## src/rtl/patternbuf_ctrl.sv

```systemverilog
// patternbuf_ctrl: serial pattern buffer with a validated frame commit and a registered field-read port.
// Define PATBUF_DBLBUF_EN to shift into a shadow array that is copied atomically to the active array.
module patternbuf_ctrl #(
  parameter int BUF_WIDTH  = 8,
  parameter int BUF_SIZE   = 32,
  parameter int PTR_W      = $clog2(BUF_SIZE),
  parameter int FRAME_BITS = BUF_WIDTH*BUF_SIZE
) (
  input  logic                 sclk,
  input  logic                 rst_n,
  input  logic                 ssel,
  input  logic                 sin,
  output logic                 sout,
  input  logic [PTR_W-1:0]     fieldp,
  input  logic                 field_rd,
  output logic [BUF_WIDTH-1:0] field_byte,
  output logic                 field_vld,
  output logic                 load_done,
  output logic                 load_err,
  output logic                 loaded
);
  localparam int CNT_W = $clog2(FRAME_BITS+2);
  localparam int N = BUF_WIDTH*BUF_SIZE;
  typedef enum logic [1:0] {S_IDLE, S_SHIFT, S_END} state_t;
  state_t state;
  logic [CNT_W-1:0] cnt;
  logic [N-1:0] act;
  logic [BUF_WIDTH-1:0] rd_word;
  logic good;
  // Words are stored flat; one left shift of the whole vector carries MSBs into the next word.
  assign good = cnt == CNT_W'(FRAME_BITS);
  always_comb begin
    rd_word = '0;
    for (int i = 0; i < BUF_SIZE; i++)
      if (fieldp == PTR_W'(i)) rd_word = act[i*BUF_WIDTH +: BUF_WIDTH];
  end
`ifdef PATBUF_DBLBUF_EN
  logic [N-1:0] shd;
  assign sout = shd[N-1];
  always_ff @(posedge sclk or negedge rst_n)
    if (!rst_n) shd <= '0;
    else if (ssel) shd <= {shd[N-2:0], sin};
`else
  assign sout = act[N-1];
`endif
  always_ff @(posedge sclk or negedge rst_n) begin
    if (!rst_n) begin
      state      <= S_IDLE;
      cnt        <= '0;
      act        <= '0;
      loaded     <= 1'b0;
      load_done  <= 1'b0;
      load_err   <= 1'b0;
      field_byte <= '0;
      field_vld  <= 1'b0;
    end else begin
      load_done <= 1'b0;
      load_err  <= 1'b0;
      field_vld <= field_rd;
      if (field_rd) field_byte <= rd_word;
      case (state)
        S_IDLE, S_END: begin
          state <= ssel ? S_SHIFT : S_IDLE;
          if (ssel) cnt <= CNT_W'(1);
`ifndef PATBUF_DBLBUF_EN
          if (ssel) loaded <= 1'b0;
`endif
        end
        S_SHIFT: begin
          if (ssel) begin
            if (cnt != CNT_W'(FRAME_BITS+1)) cnt <= cnt + CNT_W'(1);
          end else begin
            state     <= S_END;
            load_done <= good;
            load_err  <= !good;
            if (good) loaded <= 1'b1;
`ifdef PATBUF_DBLBUF_EN
            if (good) act <= shd;
`endif
          end
        end
        default: state <= S_IDLE;
      endcase
`ifndef PATBUF_DBLBUF_EN
      if (ssel) act <= {act[N-2:0], sin};
`endif
    end
  end
endmodule

```

## config.mk

```make
export PLATFORM = ihp-sg13g2
export DESIGN_NAME = patternbuf_ctrl
export DESIGN_NICKNAME = d
export VERILOG_FILES = /design/src/rtl/patternbuf_ctrl.sv
export SDC_FILE = /design/constraint.sdc
export NUM_CORES = 1
export LEC_CHECK = 0
export BUFFER_PORTS_ARGS = -buffer_cell sg13g2_buf_2
export CORE_MARGIN = 30
export CORE_UTILIZATION = 55
export DETAILED_ROUTE_END_ITERATION = 16
export GPL_ROUTABILITY_DRIVEN = 0
export PLACE_DENSITY = 0.82
export SLEW_MARGIN = 10
export SYNTH_ARGS = -nofsm -noshare
export SYNTH_HDL_FRONTEND = slang
export SYNTH_SLANG_ARGS = --single-unit
```

## constraint.sdc

```tcl
create_clock -name sclk -period 1 [get_ports sclk]
set_input_delay 0.1 -clock sclk [delete_from_list [all_inputs] [get_ports sclk]]
set_output_delay 0.1 -clock sclk [all_outputs]
set_load 0.05 [all_outputs]
```

Yosys cells after proc, flatten, opt, wreduce, memory -nomap -nowiden

Cells that the tools add are included.

$add $sub $neg: 1
Reduce and logical (&&, ||, !) cells: 7
Eq/ne operators: 40
Multiplexer cells: 47

Operator list:

| kind                                                            | count |
|---|---|
| 8-bit 2-to-1 mux                                                | 32 |
| 5-bit == test, second input constant                            | 16 |
| 5-bit by 4-bit == test with 1-bit output, second input constant | 8 |
| 9-bit 2-to-1 mux                                                | 3 |
| 5-bit by 3-bit == test with 1-bit output, second input constant | 4 |
| 9-bit case mux with 2 select lines                              | 1 |
| 5-bit by 2-bit == test with 1-bit output, second input constant | 2 |
| 2-bit != test, second input constant                            | 5 |
| 9-bit by 1-bit adder with 9-bit output, second input constant   | 1 |
| 9-bit == test, second input constant                            | 1 |
| 9-bit != test, second input constant                            | 1 |
| 1-bit 2-to-1 mux                                                | 8 |
| 4-bit AND reduction                                             | 2 |
| 5-bit by 1-bit == test with 1-bit output, second input constant | 1 |
| 5-bit logical NOT                                               | 1 |
| 2-bit case mux with 2 select lines                              | 1 |
| 2-bit by 1-bit == test with 1-bit output, second input constant | 1 |
| 2-bit == test, second input constant                            | 1 |
| 2-bit logical NOT                                               | 1 |
| 2-bit 2-to-1 mux                                                | 1 |
| 1-bit case mux with 2 select lines                              | 1 |
| 2-bit nonzero test                                              | 1 |
| 2-bit OR reduction                                              | 1 |
| 1-bit logical NOT                                               | 1 |

Flip-flop bits (word level): 279
Output and inout bits: 13
Input bits: 10
Word-level logic and storage cells: 103

Longest topological paths before layout

Gate-level depths: netlist of the first run.

Depth in word-level cells: 33
Depth in mapped cells: 9
Depth with buffers taken out: 6

Least setup slack after synthesis of the first run

Ideal clock, no wire load.

Path kind: register to register
Start point: register cnt[1]
End point: register cnt[5]
Clock period less this slack: 1.124 ns
Path buffers: 2
Library setup time: 0.127 ns
Setup slack: -0.124 ns
Data required time: 0.873 ns
Arrival time: 0.997 ns
Cell stages (with the launch flop): 9
Cell sequence: dfrbpq_1 > buf_8 > or4_1 > nor4_2 > a21oi_1 > o21ai_1 > buf_4 > o21ai_1 > o21ai_1

Cells in the longest elaborated chain, start to end: 4
Elaborated cells on any way between the ends: 7
Classes of those cells: add/sub: 1; eq/ne: 2; mux: 3; reduce/logical: 1

RTL lines:

| element                                | RTL line | text |
|---|---|---|
| from (decl)                            | 26       | `logic [CNT_W-1:0] cnt;` |
| from (signal assigned)                 | 71       | `if (cnt != CNT_W'(FRAME_BITS+1)) cnt <= cnt + CNT_W'(1);` |
| 9-bit by 1-bit adder with 9-bit output | 71       |  |
| 9-bit 2-to-1 mux                       | 71       |  |
| 9-bit 2-to-1 mux                       | 70       | `if (ssel) begin` |
| 9-bit case mux with 2 select lines     | 61       | `case (state)` |

Parallel ways exist; a longest one is shown, timed or not. The select of a mux whose other input is x is not followed.
A chain may end at the register's enable or synchronous reset.

Worst setup path after layout of the first run

Start point: register cnt[2]
End point: register cnt[8]

The elaborated chain is that of the path after synthesis.

==> flow_summary.json, run 1 <==
{
  "grt_pass1_wl_um": 75100,
  "globalRouteTotalUtil_pct": 9.60,
  "drt_iter0_drc": 767,
  "violations": "negative setup slack",
  "dr_total_vias": 9591,
  "netlist-cell-type-count": 34,
  "fin_ws_ns": -0.133,
  "path_max_fanout": 4,
  "area_delta_synth_final_pct": 20.9,
  "netlist_instances": 962,
  "ys_ff_latch": 279,
  "clock_latency_ns": 0.31,
  "max_cap_viol_count": 0,
  "maxSlewHeadroom_pct": 88.6,
  "final_common_cell": "dfrbpq_1",
  "clockBufferDepth": 3,
  "n_tap_cell": 0,
  "drt_first_pass_iters": 4,
  "setup_viol": 17,
  "synthTopCellsByArea": "dfrbpq_1 60%, mux2_1 21%, a22oi_1 5.2%, nand4_1 1.2%, buf_1 1.1%",
  "status": "finished with violations",
  "fin_nets": 1266,
  "grt_pass1_vias": 9481,
  "cts.clk_slew.worst_paths_ns": 0.02,
  "skew_ns": 0.00783,
  "ant_nets": 0,
  "h-tree-depth": 3,
  "dp_cells": 1175,
  "grt_overflow": 0,
  "grt_setup_unrepaired": "true",
  "root_buffer": "buf_8",
  "grt_max_degree": 9,
  "yosys_warnings": 1,
  "portBuffers": 22,
  "drv_slew": 0,
  "seq_area_frac_synth_pct": 60.0,
  "cp.arrival_ns": 1.33,
  "die_w_um": 264,
  "wl_um": 51700,
  "fmax_mhz": 882,
  "worst_pin_slew_ns": 0.287,
  "dp_hpwl_um": 39400,
  "rows": 53,
  "drc": 0,
  "worstSetupStartpointType": "flop",
  "layout_common_cells": "269 x dfrbpq_1, 267 x mux2_1, 166 x buf_1",
  "synth_area_per_cell_um2": 23.7,
  "tns_ns": -1.10,
  "vias_per_cell": 7.61,
  "fin_crit_sh_pct": 113,
  "final-hold-violation-count": 0,
  "antenna_found_initial": 0,
  "syn_nets": 972,
  "final_area_mm2": 0.0275,
  "synth.top_cell.area_share_pct": 60.0,
  "fanout_violations": 0,
  "placed_area_mm2": 0.0248,
  "synth_area_leader_cell": "dfrbpq_1",
  "syn_area_mm2": 0.0228,
  "cts_tree": "done",
  "power.density_mw_per_mm2": 1000,
  "criticalPathCategory": "flop to flop",
  "min_period_ns": 1.13,
  "ioPinCount": 23,
  "cts.sinks": 279,
  "antenna_cells": 0,
  "start_util_pct": 56.0,
  "ir_drop_v": 0.0176,
  "min_path_type": "input port to flop",
  "die_h_um": 264,
  "core_mm2": 0.0407,
  "crit_required_ns": 1.19,
  "cts-buffers-inserted": 44,
  "drt-wirelength-per-cell_um": 41.0,
  "dieArea_mm2": 0.0694,
  "end_kind": "flop",
  "p_leak_nw": 1070,
  "drive_gt1_share_pct": 19.5,
  "stdcell_count": 1260
}
==> report_power, final <==
group / switching, W / total, W / internal (W)
clock: 0.00327 / 0.00972 / 0.00645
sequential: 0.000386 / 0.0162 / 0.0159
combinational: 0.000802 / 0.00170 / 0.000893
total: 0.00446 / 0.0277 / 0.0232
==> stage by stage <==
stage	hold slack [ns]	worst slack, ns	power, W	utilization [%]
finish	0.0495	-0.133	0.0277	67.7
global route	0.00325	-0.208	0.0282	67.7
CTS	0.00530	-0.0939	0.0275	66.5
detailed placement	0.292	-0.411	0.0179	60.9
global placement	0.286	-0.385	0.0178	60.9
floorplan	0.132	-0.107	0.0171	-
==> synth_stat cells <==
cell        n
buf_2      12
and3_2      1
buf_16      2
nor4_2      1
a21oi_1     9
or4_1       1
nand3b_1    9
nor2_1     35
nand3_1    20
a22oi_1   110
a21oi_2     1
nand2b_2    1
or2_1       3
nor3_1      8
inv_2       1
buf_4       7
a221oi_1    6
buf_8       7
nor2_2     11
and4_1      8
nand2b_1    6
nor3_2     11
nor4_1      5
inv_1      15
buf_1      36
a21o_1      2
or3_1       1
and2_1      9
o21ai_1    23
nand4_1    25
nor2b_1     9
nand2_1    21
dfrbpq_1  279
mux2_1    267
==> layer usage <==
metal,GRT usage [%],wire length [um],up-vias
Metal1,-,-,4395
Metal2,23.2,24400,4584
Metal3,14.9,22200,582
Metal4,1.08,4680,30
Metal5,0.204,429,-
==> area by class of cell <==
type	instances	area, um2
Sequential cell	279	13700
Clock inverter	1	5.44
Multi-Input combinational cell	603	8390
Fill cell	1646	13100
Timing Repair Buffer	312	3340
Inverter	16	88.9
Clock buffer	49	2030
==> worst paths after layout <==
kind                          start         to  slack, ns  cells past startpoint
max in group asynchronous     rst_n   act[140]       0.49                      4
min in group asynchronous     rst_n   act[101]       0.17                      2
hold / removal             field_rd  field_vld       0.05                      2
hold reg to reg              cnt[8]     cnt[8]       0.31                      1
setup / recovery             cnt[2]     cnt[8]      -0.13                      8
setup reg to reg             cnt[2]     cnt[8]      -0.13                      8
==> flip-flops by register name, indices dropped and copies added, names as in the netlist <==
register / cells
load_done: 1
act: 256
cnt: 9
loaded: 1
field_byte: 8
field_vld: 1
state: 2
load_err: 1
==> kinds of logic (layout without fill, tap and decap cells) <==
family / count (synthesis) / count (layout) / share of synthesized area (%)
flops: 279 / 279 / 60.0
mux: 267 / 267 / 21.3
simple gates: 185 / 185 / 8.07
compound gates: 151 / 151 / 7.07
buf+inv: 80 / 378 / 3.58
==> repair_timing <==
item                       4_1_cts  5_1_grt
hold buffers                     1        0
resized for setup               17       54
setup buffers                   14       24
setup endpoints to repair       19       19
hold endpoints to repair         1        0
pin swaps                       15       44
==> worst max-delay path: stages, from the launching register on <==
cell	delay, ns
dfrbpq_1	0.18
buf_1	0.07
buf_1	0.10
and4_1	0.16
and2_1	0.11
and3_2	0.16
a21oi_1	0.07
o21ai_1	0.11
o21ai_1	0.06
(Power assumes the default switching activity.)
==> run 2: changes to the inputs <==
--- a/config.mk
+++ b/config.mk
@@ -15,3 +15,4 @@
 export SYNTH_ARGS = -nofsm -noshare
 export SYNTH_HDL_FRONTEND = slang
 export SYNTH_SLANG_ARGS = --single-unit
+export TNS_END_PERCENT = 5
==> constraint.sdc (replaced) <==
create_clock -name sclk -period 1 [get_ports sclk]
set_input_delay 0.05 -clock sclk [delete_from_list [all_inputs] [get_ports sclk]]
set_output_delay 0.05 -clock sclk [all_outputs]
set_load 0.05 [all_outputs]
==> run 2 against run 1 <==
Against the previous run: the flow still finishes with violations (negative setup slack); combinational power fell by 5%; register-to-register slack hardly changed; first-iteration DRC count increased by 6.0%; die area did not move; via count fell by 1.1%; clock skew is essentially flat; worst setup slack worse by 0.0038 ns; maximum frequency shrank 0.33%; count of clock-buffer cells in the layout stayed put; hold slack better by 0.017 ns; critical path type unchanged; highest routed layer unchanged.
==> flow_summary.json, run 2 (synthesized netlist as in run 1, its figures left out) <==
{
  "status": "finished with violations",
  "violations": "negative setup slack",
  "drc": 0,
  "dr_total_vias": 9487,
  "fin_nets": 1272,
  "cts.clk_slew.worst_paths_ns": 0.03,
  "top_register": "act",
  "cts-buffers-inserted": 44,
  "core_mm2": 0.0407,
  "rows": 53,
  "drt-wirelength-per-cell_um": 40.6,
  "reg2reg_depth": 7,
  "dieArea_mm2": 0.0694,
  "grt_pass1_wl_um": 75500,
  "drive_gt1_share_pct": 16.9,
  "wl_um": 51400,
  "n_tap_cell": 0,
  "largest_reg_flops": 256,
  "globalRouteTotalUtil_pct": 9.67,
  "min_path_type": "input port to flop",
  "end_kind": "flop",
  "fill_cells": 1681,
  "fin_crit_sh_pct": 114,
  "final_common_cell": "dfrbpq_1",
  "antenna_cells": 0,
  "max_cap_viol_count": 0,
  "drt_first_pass_iters": 6,
  "h-tree-depth": 3,
  "antenna_found_initial": 0,
  "crit_path_start": "cnt[1]",
  "skew_ns": 0.00749,
  "cp.arrival_ns": 1.31,
  "r2r_start": "cnt[1]",
  "vias_per_cell": 7.49,
  "criticalPathCategory": "flop to flop",
  "path_max_fanout": 7,
  "grt_max_degree": 9,
  "dp_hpwl_um": 40900,
  "grt_pass1_vias": 9430,
  "start_util_pct": 56.0,
  "portBuffers": 22,
  "cts_tree": "done",
  "area_delta_synth_final_pct": 19.9,
  "grt_overflow": 0,
  "cpMostUsedCell": "o21ai_1",
  "final_util_pct": 67.1,
  "ioPinCount": 23,
  "ir_drop_v": 0.00855,
  "top_regs": "act: 256 flops, cnt: 9 flops, field_byte: 8 flops",
  "crit_slowest_cell": "or4_1",
  "fanout_violations": 0,
  "grt_setup_unrepaired": "true",
  "maxSlewHeadroom_pct": 89.7,
  "fmax_mhz": 879,
  "max_stage_delay_ns": 0.21,
  "ant_nets": 0,
  "worstSetupStartpointType": "flop",
  "final_area_mm2": 0.0273,
  "path_cells": "or4_1 -> nor4_2 -> a21oi_1 -> o21ai_1 -> buf_2 -> o21ai_1 -> o21ai_1",
  "ff2ff_setup_slack_ns": -0.14,
  "die_w_um": 264,
  "setup_viol": 15,
  "crit_end": "cnt[1]",
  "drv_slew": 0,
  "placed_area_mm2": 0.0251,
  "fin_ws_ns": -0.137,
  "p_leak_nw": 1070,
  "die_h_um": 264,
  "final-hold-violation-count": 0,
  "clock_latency_ns": 0.31,
  "worst_pin_slew_ns": 0.259,
  "clockBufferDepth": 3,
  "layout_common_cells": "274 x dfrbpq_1, 267 x mux2_1, 188 x buf_1",
  "root_buffer": "buf_8",
  "crit_required_ns": 1.17,
  "reg2reg_to": "cnt[1]",
  "power.density_mw_per_mm2": 1010,
  "drt_iter0_drc": 813,
  "cts.sinks": 279,
  "min_period_ns": 1.14
}
## run 2: changes by cell type in the layout (fill, tap and decap cells not counted), moves of 3 or more
cell | before | now
buf_1 | 166 | 188
buf_8 | 49 | 42
buf_4 | 15 | 10
dfrbpq_1 | 269 | 274
dfrbpq_2 | 10 | 5
buf_2 | 86 | 83
## run 2: how the worst min path moves through the flow
| stage | cells after the start | endpoint | startpoint |
|---|---|---|---|
| 3_5_place_dp | 2 | act[0] | sin |
| 6_report | 4 | state[0] | ssel |
| 3_3_place_gp | 2 | act[0] | sin |
| 2_1_floorplan | 0 | field_vld | field_rd |
| 5_1_grt | 4 | state[0] | ssel |
| 4_1_cts | 4 | state[0] | ssel |
## run 2: power by group
group | switching, W | total, W | internal, W
registers | 0.000386 | 0.0162 | 0.0159
clock network | 0.00324 | 0.00969 | 0.00645
logic | 0.000781 | 0.00162 | 0.000842
total | 0.00441 | 0.0276 | 0.0231
## run 2: metrics by stage
step / instances / setup TNS [ns] / hold slack (ns) / total power [W] / setup WS, ns
3_3_place_gp: 1210 / -3.09 / 0.239 / 0.0179 / -0.326
3_5_place_dp: 1211 / -6.89 / 0.241 / 0.0179 / -0.406
5_1_grt: 1266 / -2.03 / 0.0641 / 0.0281 / -0.193
4_1_cts: 1263 / -0.953 / 0.0355 / 0.0276 / -0.128
2_1_floorplan: 962 / -0.745 / 0.0822 / 0.0171 / -0.107
6_report: 1266 / -1.14 / 0.0665 / 0.0276 / -0.137
## run 2: final cells by class
type | instances | area (um2) | area share [%]
Inverter | 16 | 88.9 | 0.326
Multi-Input combinational cell | 603 | 8340 | 30.6
Clock buffer | 49 | 2030 | 7.42
Timing Repair Buffer | 318 | 3160 | 11.6
Sequential cell | 279 | 13700 | 50.1
Clock inverter | 1 | 5.44 | 0.0199
## run 2: critical path, delay by kind of cell, from the launching register on
family	cells	cell delay (ns)
buffers and inverters	1	0.14
and+or+nand+nor	2	0.34
AOI/OAI and AO/OA	4	0.33
DFF	1	0.18
## run 2: routing by layer
metal	routed length [um]	part of all wire (%)	vias up	global-route usage, %
Metal1	-	-	4425	-
Metal2	24500	48	4468	23.7
Metal3	22100	43	563	15.0
Metal4	4520	8.8	31	0.947
Metal5	282	0.55	-	0.0697
## run 2: repair_timing
action                                 4_1_cts  5_1_grt
setup buffers                                0        3
pin swaps                                   12        3
gates resized for setup                      7        9
hold buffers                                 2        0
setup endpoints to repair                   15       19
endpoints found under the hold margin        2        0
==> run 3: changes to the inputs <==
--- a/config.mk
+++ b/config.mk
@@ -7,10 +7,10 @@
 export LEC_CHECK = 0
 export BUFFER_PORTS_ARGS = -buffer_cell sg13g2_buf_2
 export CORE_MARGIN = 30
-export CORE_UTILIZATION = 55
+export CORE_UTILIZATION = 50
 export DETAILED_ROUTE_END_ITERATION = 16
 export GPL_ROUTABILITY_DRIVEN = 0
-export PLACE_DENSITY = 0.82
+export PLACE_DENSITY = 0.76
 export SLEW_MARGIN = 10
 export SYNTH_ARGS = -nofsm -noshare
 export SYNTH_HDL_FRONTEND = slang
==> run 3 against run 2 <==
Against the previous run: the flow still finishes with violations (negative setup slack); maximum frequency shrank 4.2%; hold slack lost 0.031 ns; critical path depth is the same; combinational power shrank 2%; first-iteration DRC count shrank 7.3%; utilization shrank 6.8 points; wire length shrank 2.3%; sequential share of layout area grew 0.13 points; total power shrank 0.15%; largest cell class unchanged.
==> flow_summary.json, run 3 (synthesized netlist as in run 1, its figures left out) <==
{
  "fin_crit_sh_pct": 119,
  "tns_ns": -1.63,
  "cts_setup_buffers": 0,
  "max_cap_viol_count": 0,
  "min_period_ns": 1.19,
  "grt_overflow": 0,
  "die_w_um": 273,
  "die_h_um": 273,
  "drt_first_pass_iters": 5,
  "grt_pass1_vias": 9461,
  "placed_area_mm2": 0.0251,
  "area_delta_synth_final_pct": 19.5,
  "clock_latency_ns": 0.31,
  "wl_um": 50300,
  "cts.sinks": 279,
  "cts-buffers-inserted": 44,
  "crit_required_ns": 1.18,
  "cts.clk_slew.worst_paths_ns": 0.03,
  "cts_tree": "done",
  "top_register": "act",
  "maxSlewHeadroom_pct": 89.6,
  "fin_nets": 1254,
  "ant_nets": 0,
  "drt-wirelength-per-cell_um": 40.3,
  "fmax_mhz": 843,
  "fanout_violations": 0,
  "worst-path-buf-inv": 1,
  "drc": 0,
  "final_common_cell": "dfrbpq_1",
  "cp.arrival_ns": 1.36,
  "h-tree-depth": 3,
  "dr_total_vias": 9093,
  "final-hold-violation-count": 0,
  "layout_common_cells": "277 x dfrbpq_1, 267 x mux2_1, 168 x buf_1",
  "end_kind": "flop",
  "path_cells": "or4_1 -> nor4_2 -> a21oi_1 -> o21ai_1 -> buf_4 -> o21ai_1 -> o21ai_1",
  "path_max_fanout": 7,
  "vias_per_cell": 7.29,
  "min_path_type": "input port to flop",
  "cpMostUsedCell": "o21ai_1",
  "criticalPathCategory": "flop to flop",
  "grt_setup_unrepaired": "true",
  "worst_pin_slew_ns": 0.261,
  "power.density_mw_per_mm2": 1010,
  "cp_top_family": "simple AND/OR/NAND/NOR gates",
  "crit_slowest_cell": "or4_1",
  "ir_drop_v": 0.0185,
  "grt_max_degree": 9,
  "antenna_cells": 0,
  "skew_ns": 0.0119,
  "dieArea_mm2": 0.0748,
  "status": "finished with violations",
  "drv_slew": 0,
  "start_util_pct": 50.5,
  "dp_hpwl_um": 40100,
  "fill_cells": 2141,
  "antenna_found_initial": 0,
  "clockBufferDepth": 3,
  "rows": 56,
  "root_buffer": "buf_8",
  "final_area_mm2": 0.0272,
  "n_tap_cell": 0,
  "drive_gt1_share_pct": 17.3,
  "ff2ff_setup_slack_ns": -0.19,
  "portBuffers": 22,
  "globalRouteTotalUtil_pct": 8.89,
  "dp_slack_ns": -0.367,
  "max_stage_delay_ns": 0.22,
  "top_regs": "act: 256 flops, cnt: 9 flops, field_byte: 8 flops",
  "worstSetupStartpointType": "flop",
  "hold_slack_ns": 0.0356,
  "core_mm2": 0.0451,
  "largest_reg_flops": 256,
  "ioPinCount": 23,
  "p_leak_nw": 1340,
  "setup_viol": 14,
  "fin_ws_ns": -0.186,
  "drt_iter0_drc": 754,
  "grt_pass1_wl_um": 74100,
  "violations": "negative setup slack"
}
## run 3: area by class of cell
type                    instances  area [um2]  area share, %
multi-input cells             603        8360           30.7
flip-flops and latches        279       13700           50.2
inverters                      16        88.9          0.327
repair buffers                300        3070           11.3
clock inverters                 1        5.44         0.0200
clock buffers                  49        2030           7.44
## run 3: path summary, 6_finish.rpt
| path | start | endpoint | depth (start not counted) |
|---|---|---|---|
| setup / recovery | cnt[1] | cnt[5] | 7 |
| hold / removal | ssel | state[0] | 3 |
| setup reg to reg | cnt[1] | cnt[5] | 7 |
| hold reg to reg | cnt[8] | cnt[8] | 1 |
| max in group asynchronous | rst_n | act[4] | 5 |
| min in group asynchronous | rst_n | act[126] | 2 |
## run 3: stage by stage
step,utilization [%],cells,total power (W)
global route,60.3,1248,0.0280
global placement,55.6,1195,0.0179
detailed placement,55.6,1195,0.0179
finish,60.3,1248,0.0275
CTS,60.2,1248,0.0275
floorplan,-,962,0.0171
## run 3: where the power goes
part | total (W) | switching [W] | internal, W
Sequential | 0.0163 | 0.000407 | 0.0159
Combinational | 0.00158 | 0.000748 | 0.000833
Clock | 0.00967 | 0.00323 | 0.00645
## run 3: layer usage
metal	wire, um	global-route usage [%]	vias up
Metal5	229	0.0420	-
Metal4	3750	0.829	20
Metal3	22300	14.1	413
Metal2	24000	21.4	4276
Metal1	-	-	4384
## run 3: timing repair
action	4_1_cts	5_1_grt
hold buffers	3	0
resized for setup	2	12
endpoints found under the hold margin	5	0
pin swaps	10	12
setup endpoints to repair	15	19
## run 3: worst reg2reg max path, delay by kind of cell, from the launching register on
kind	cells	stage delay, ns
AO/OA/AOI/OAI	4	0.34
buffers and inverters	1	0.14
flip-flops	1	0.17
AND/OR/NAND/NOR	2	0.39
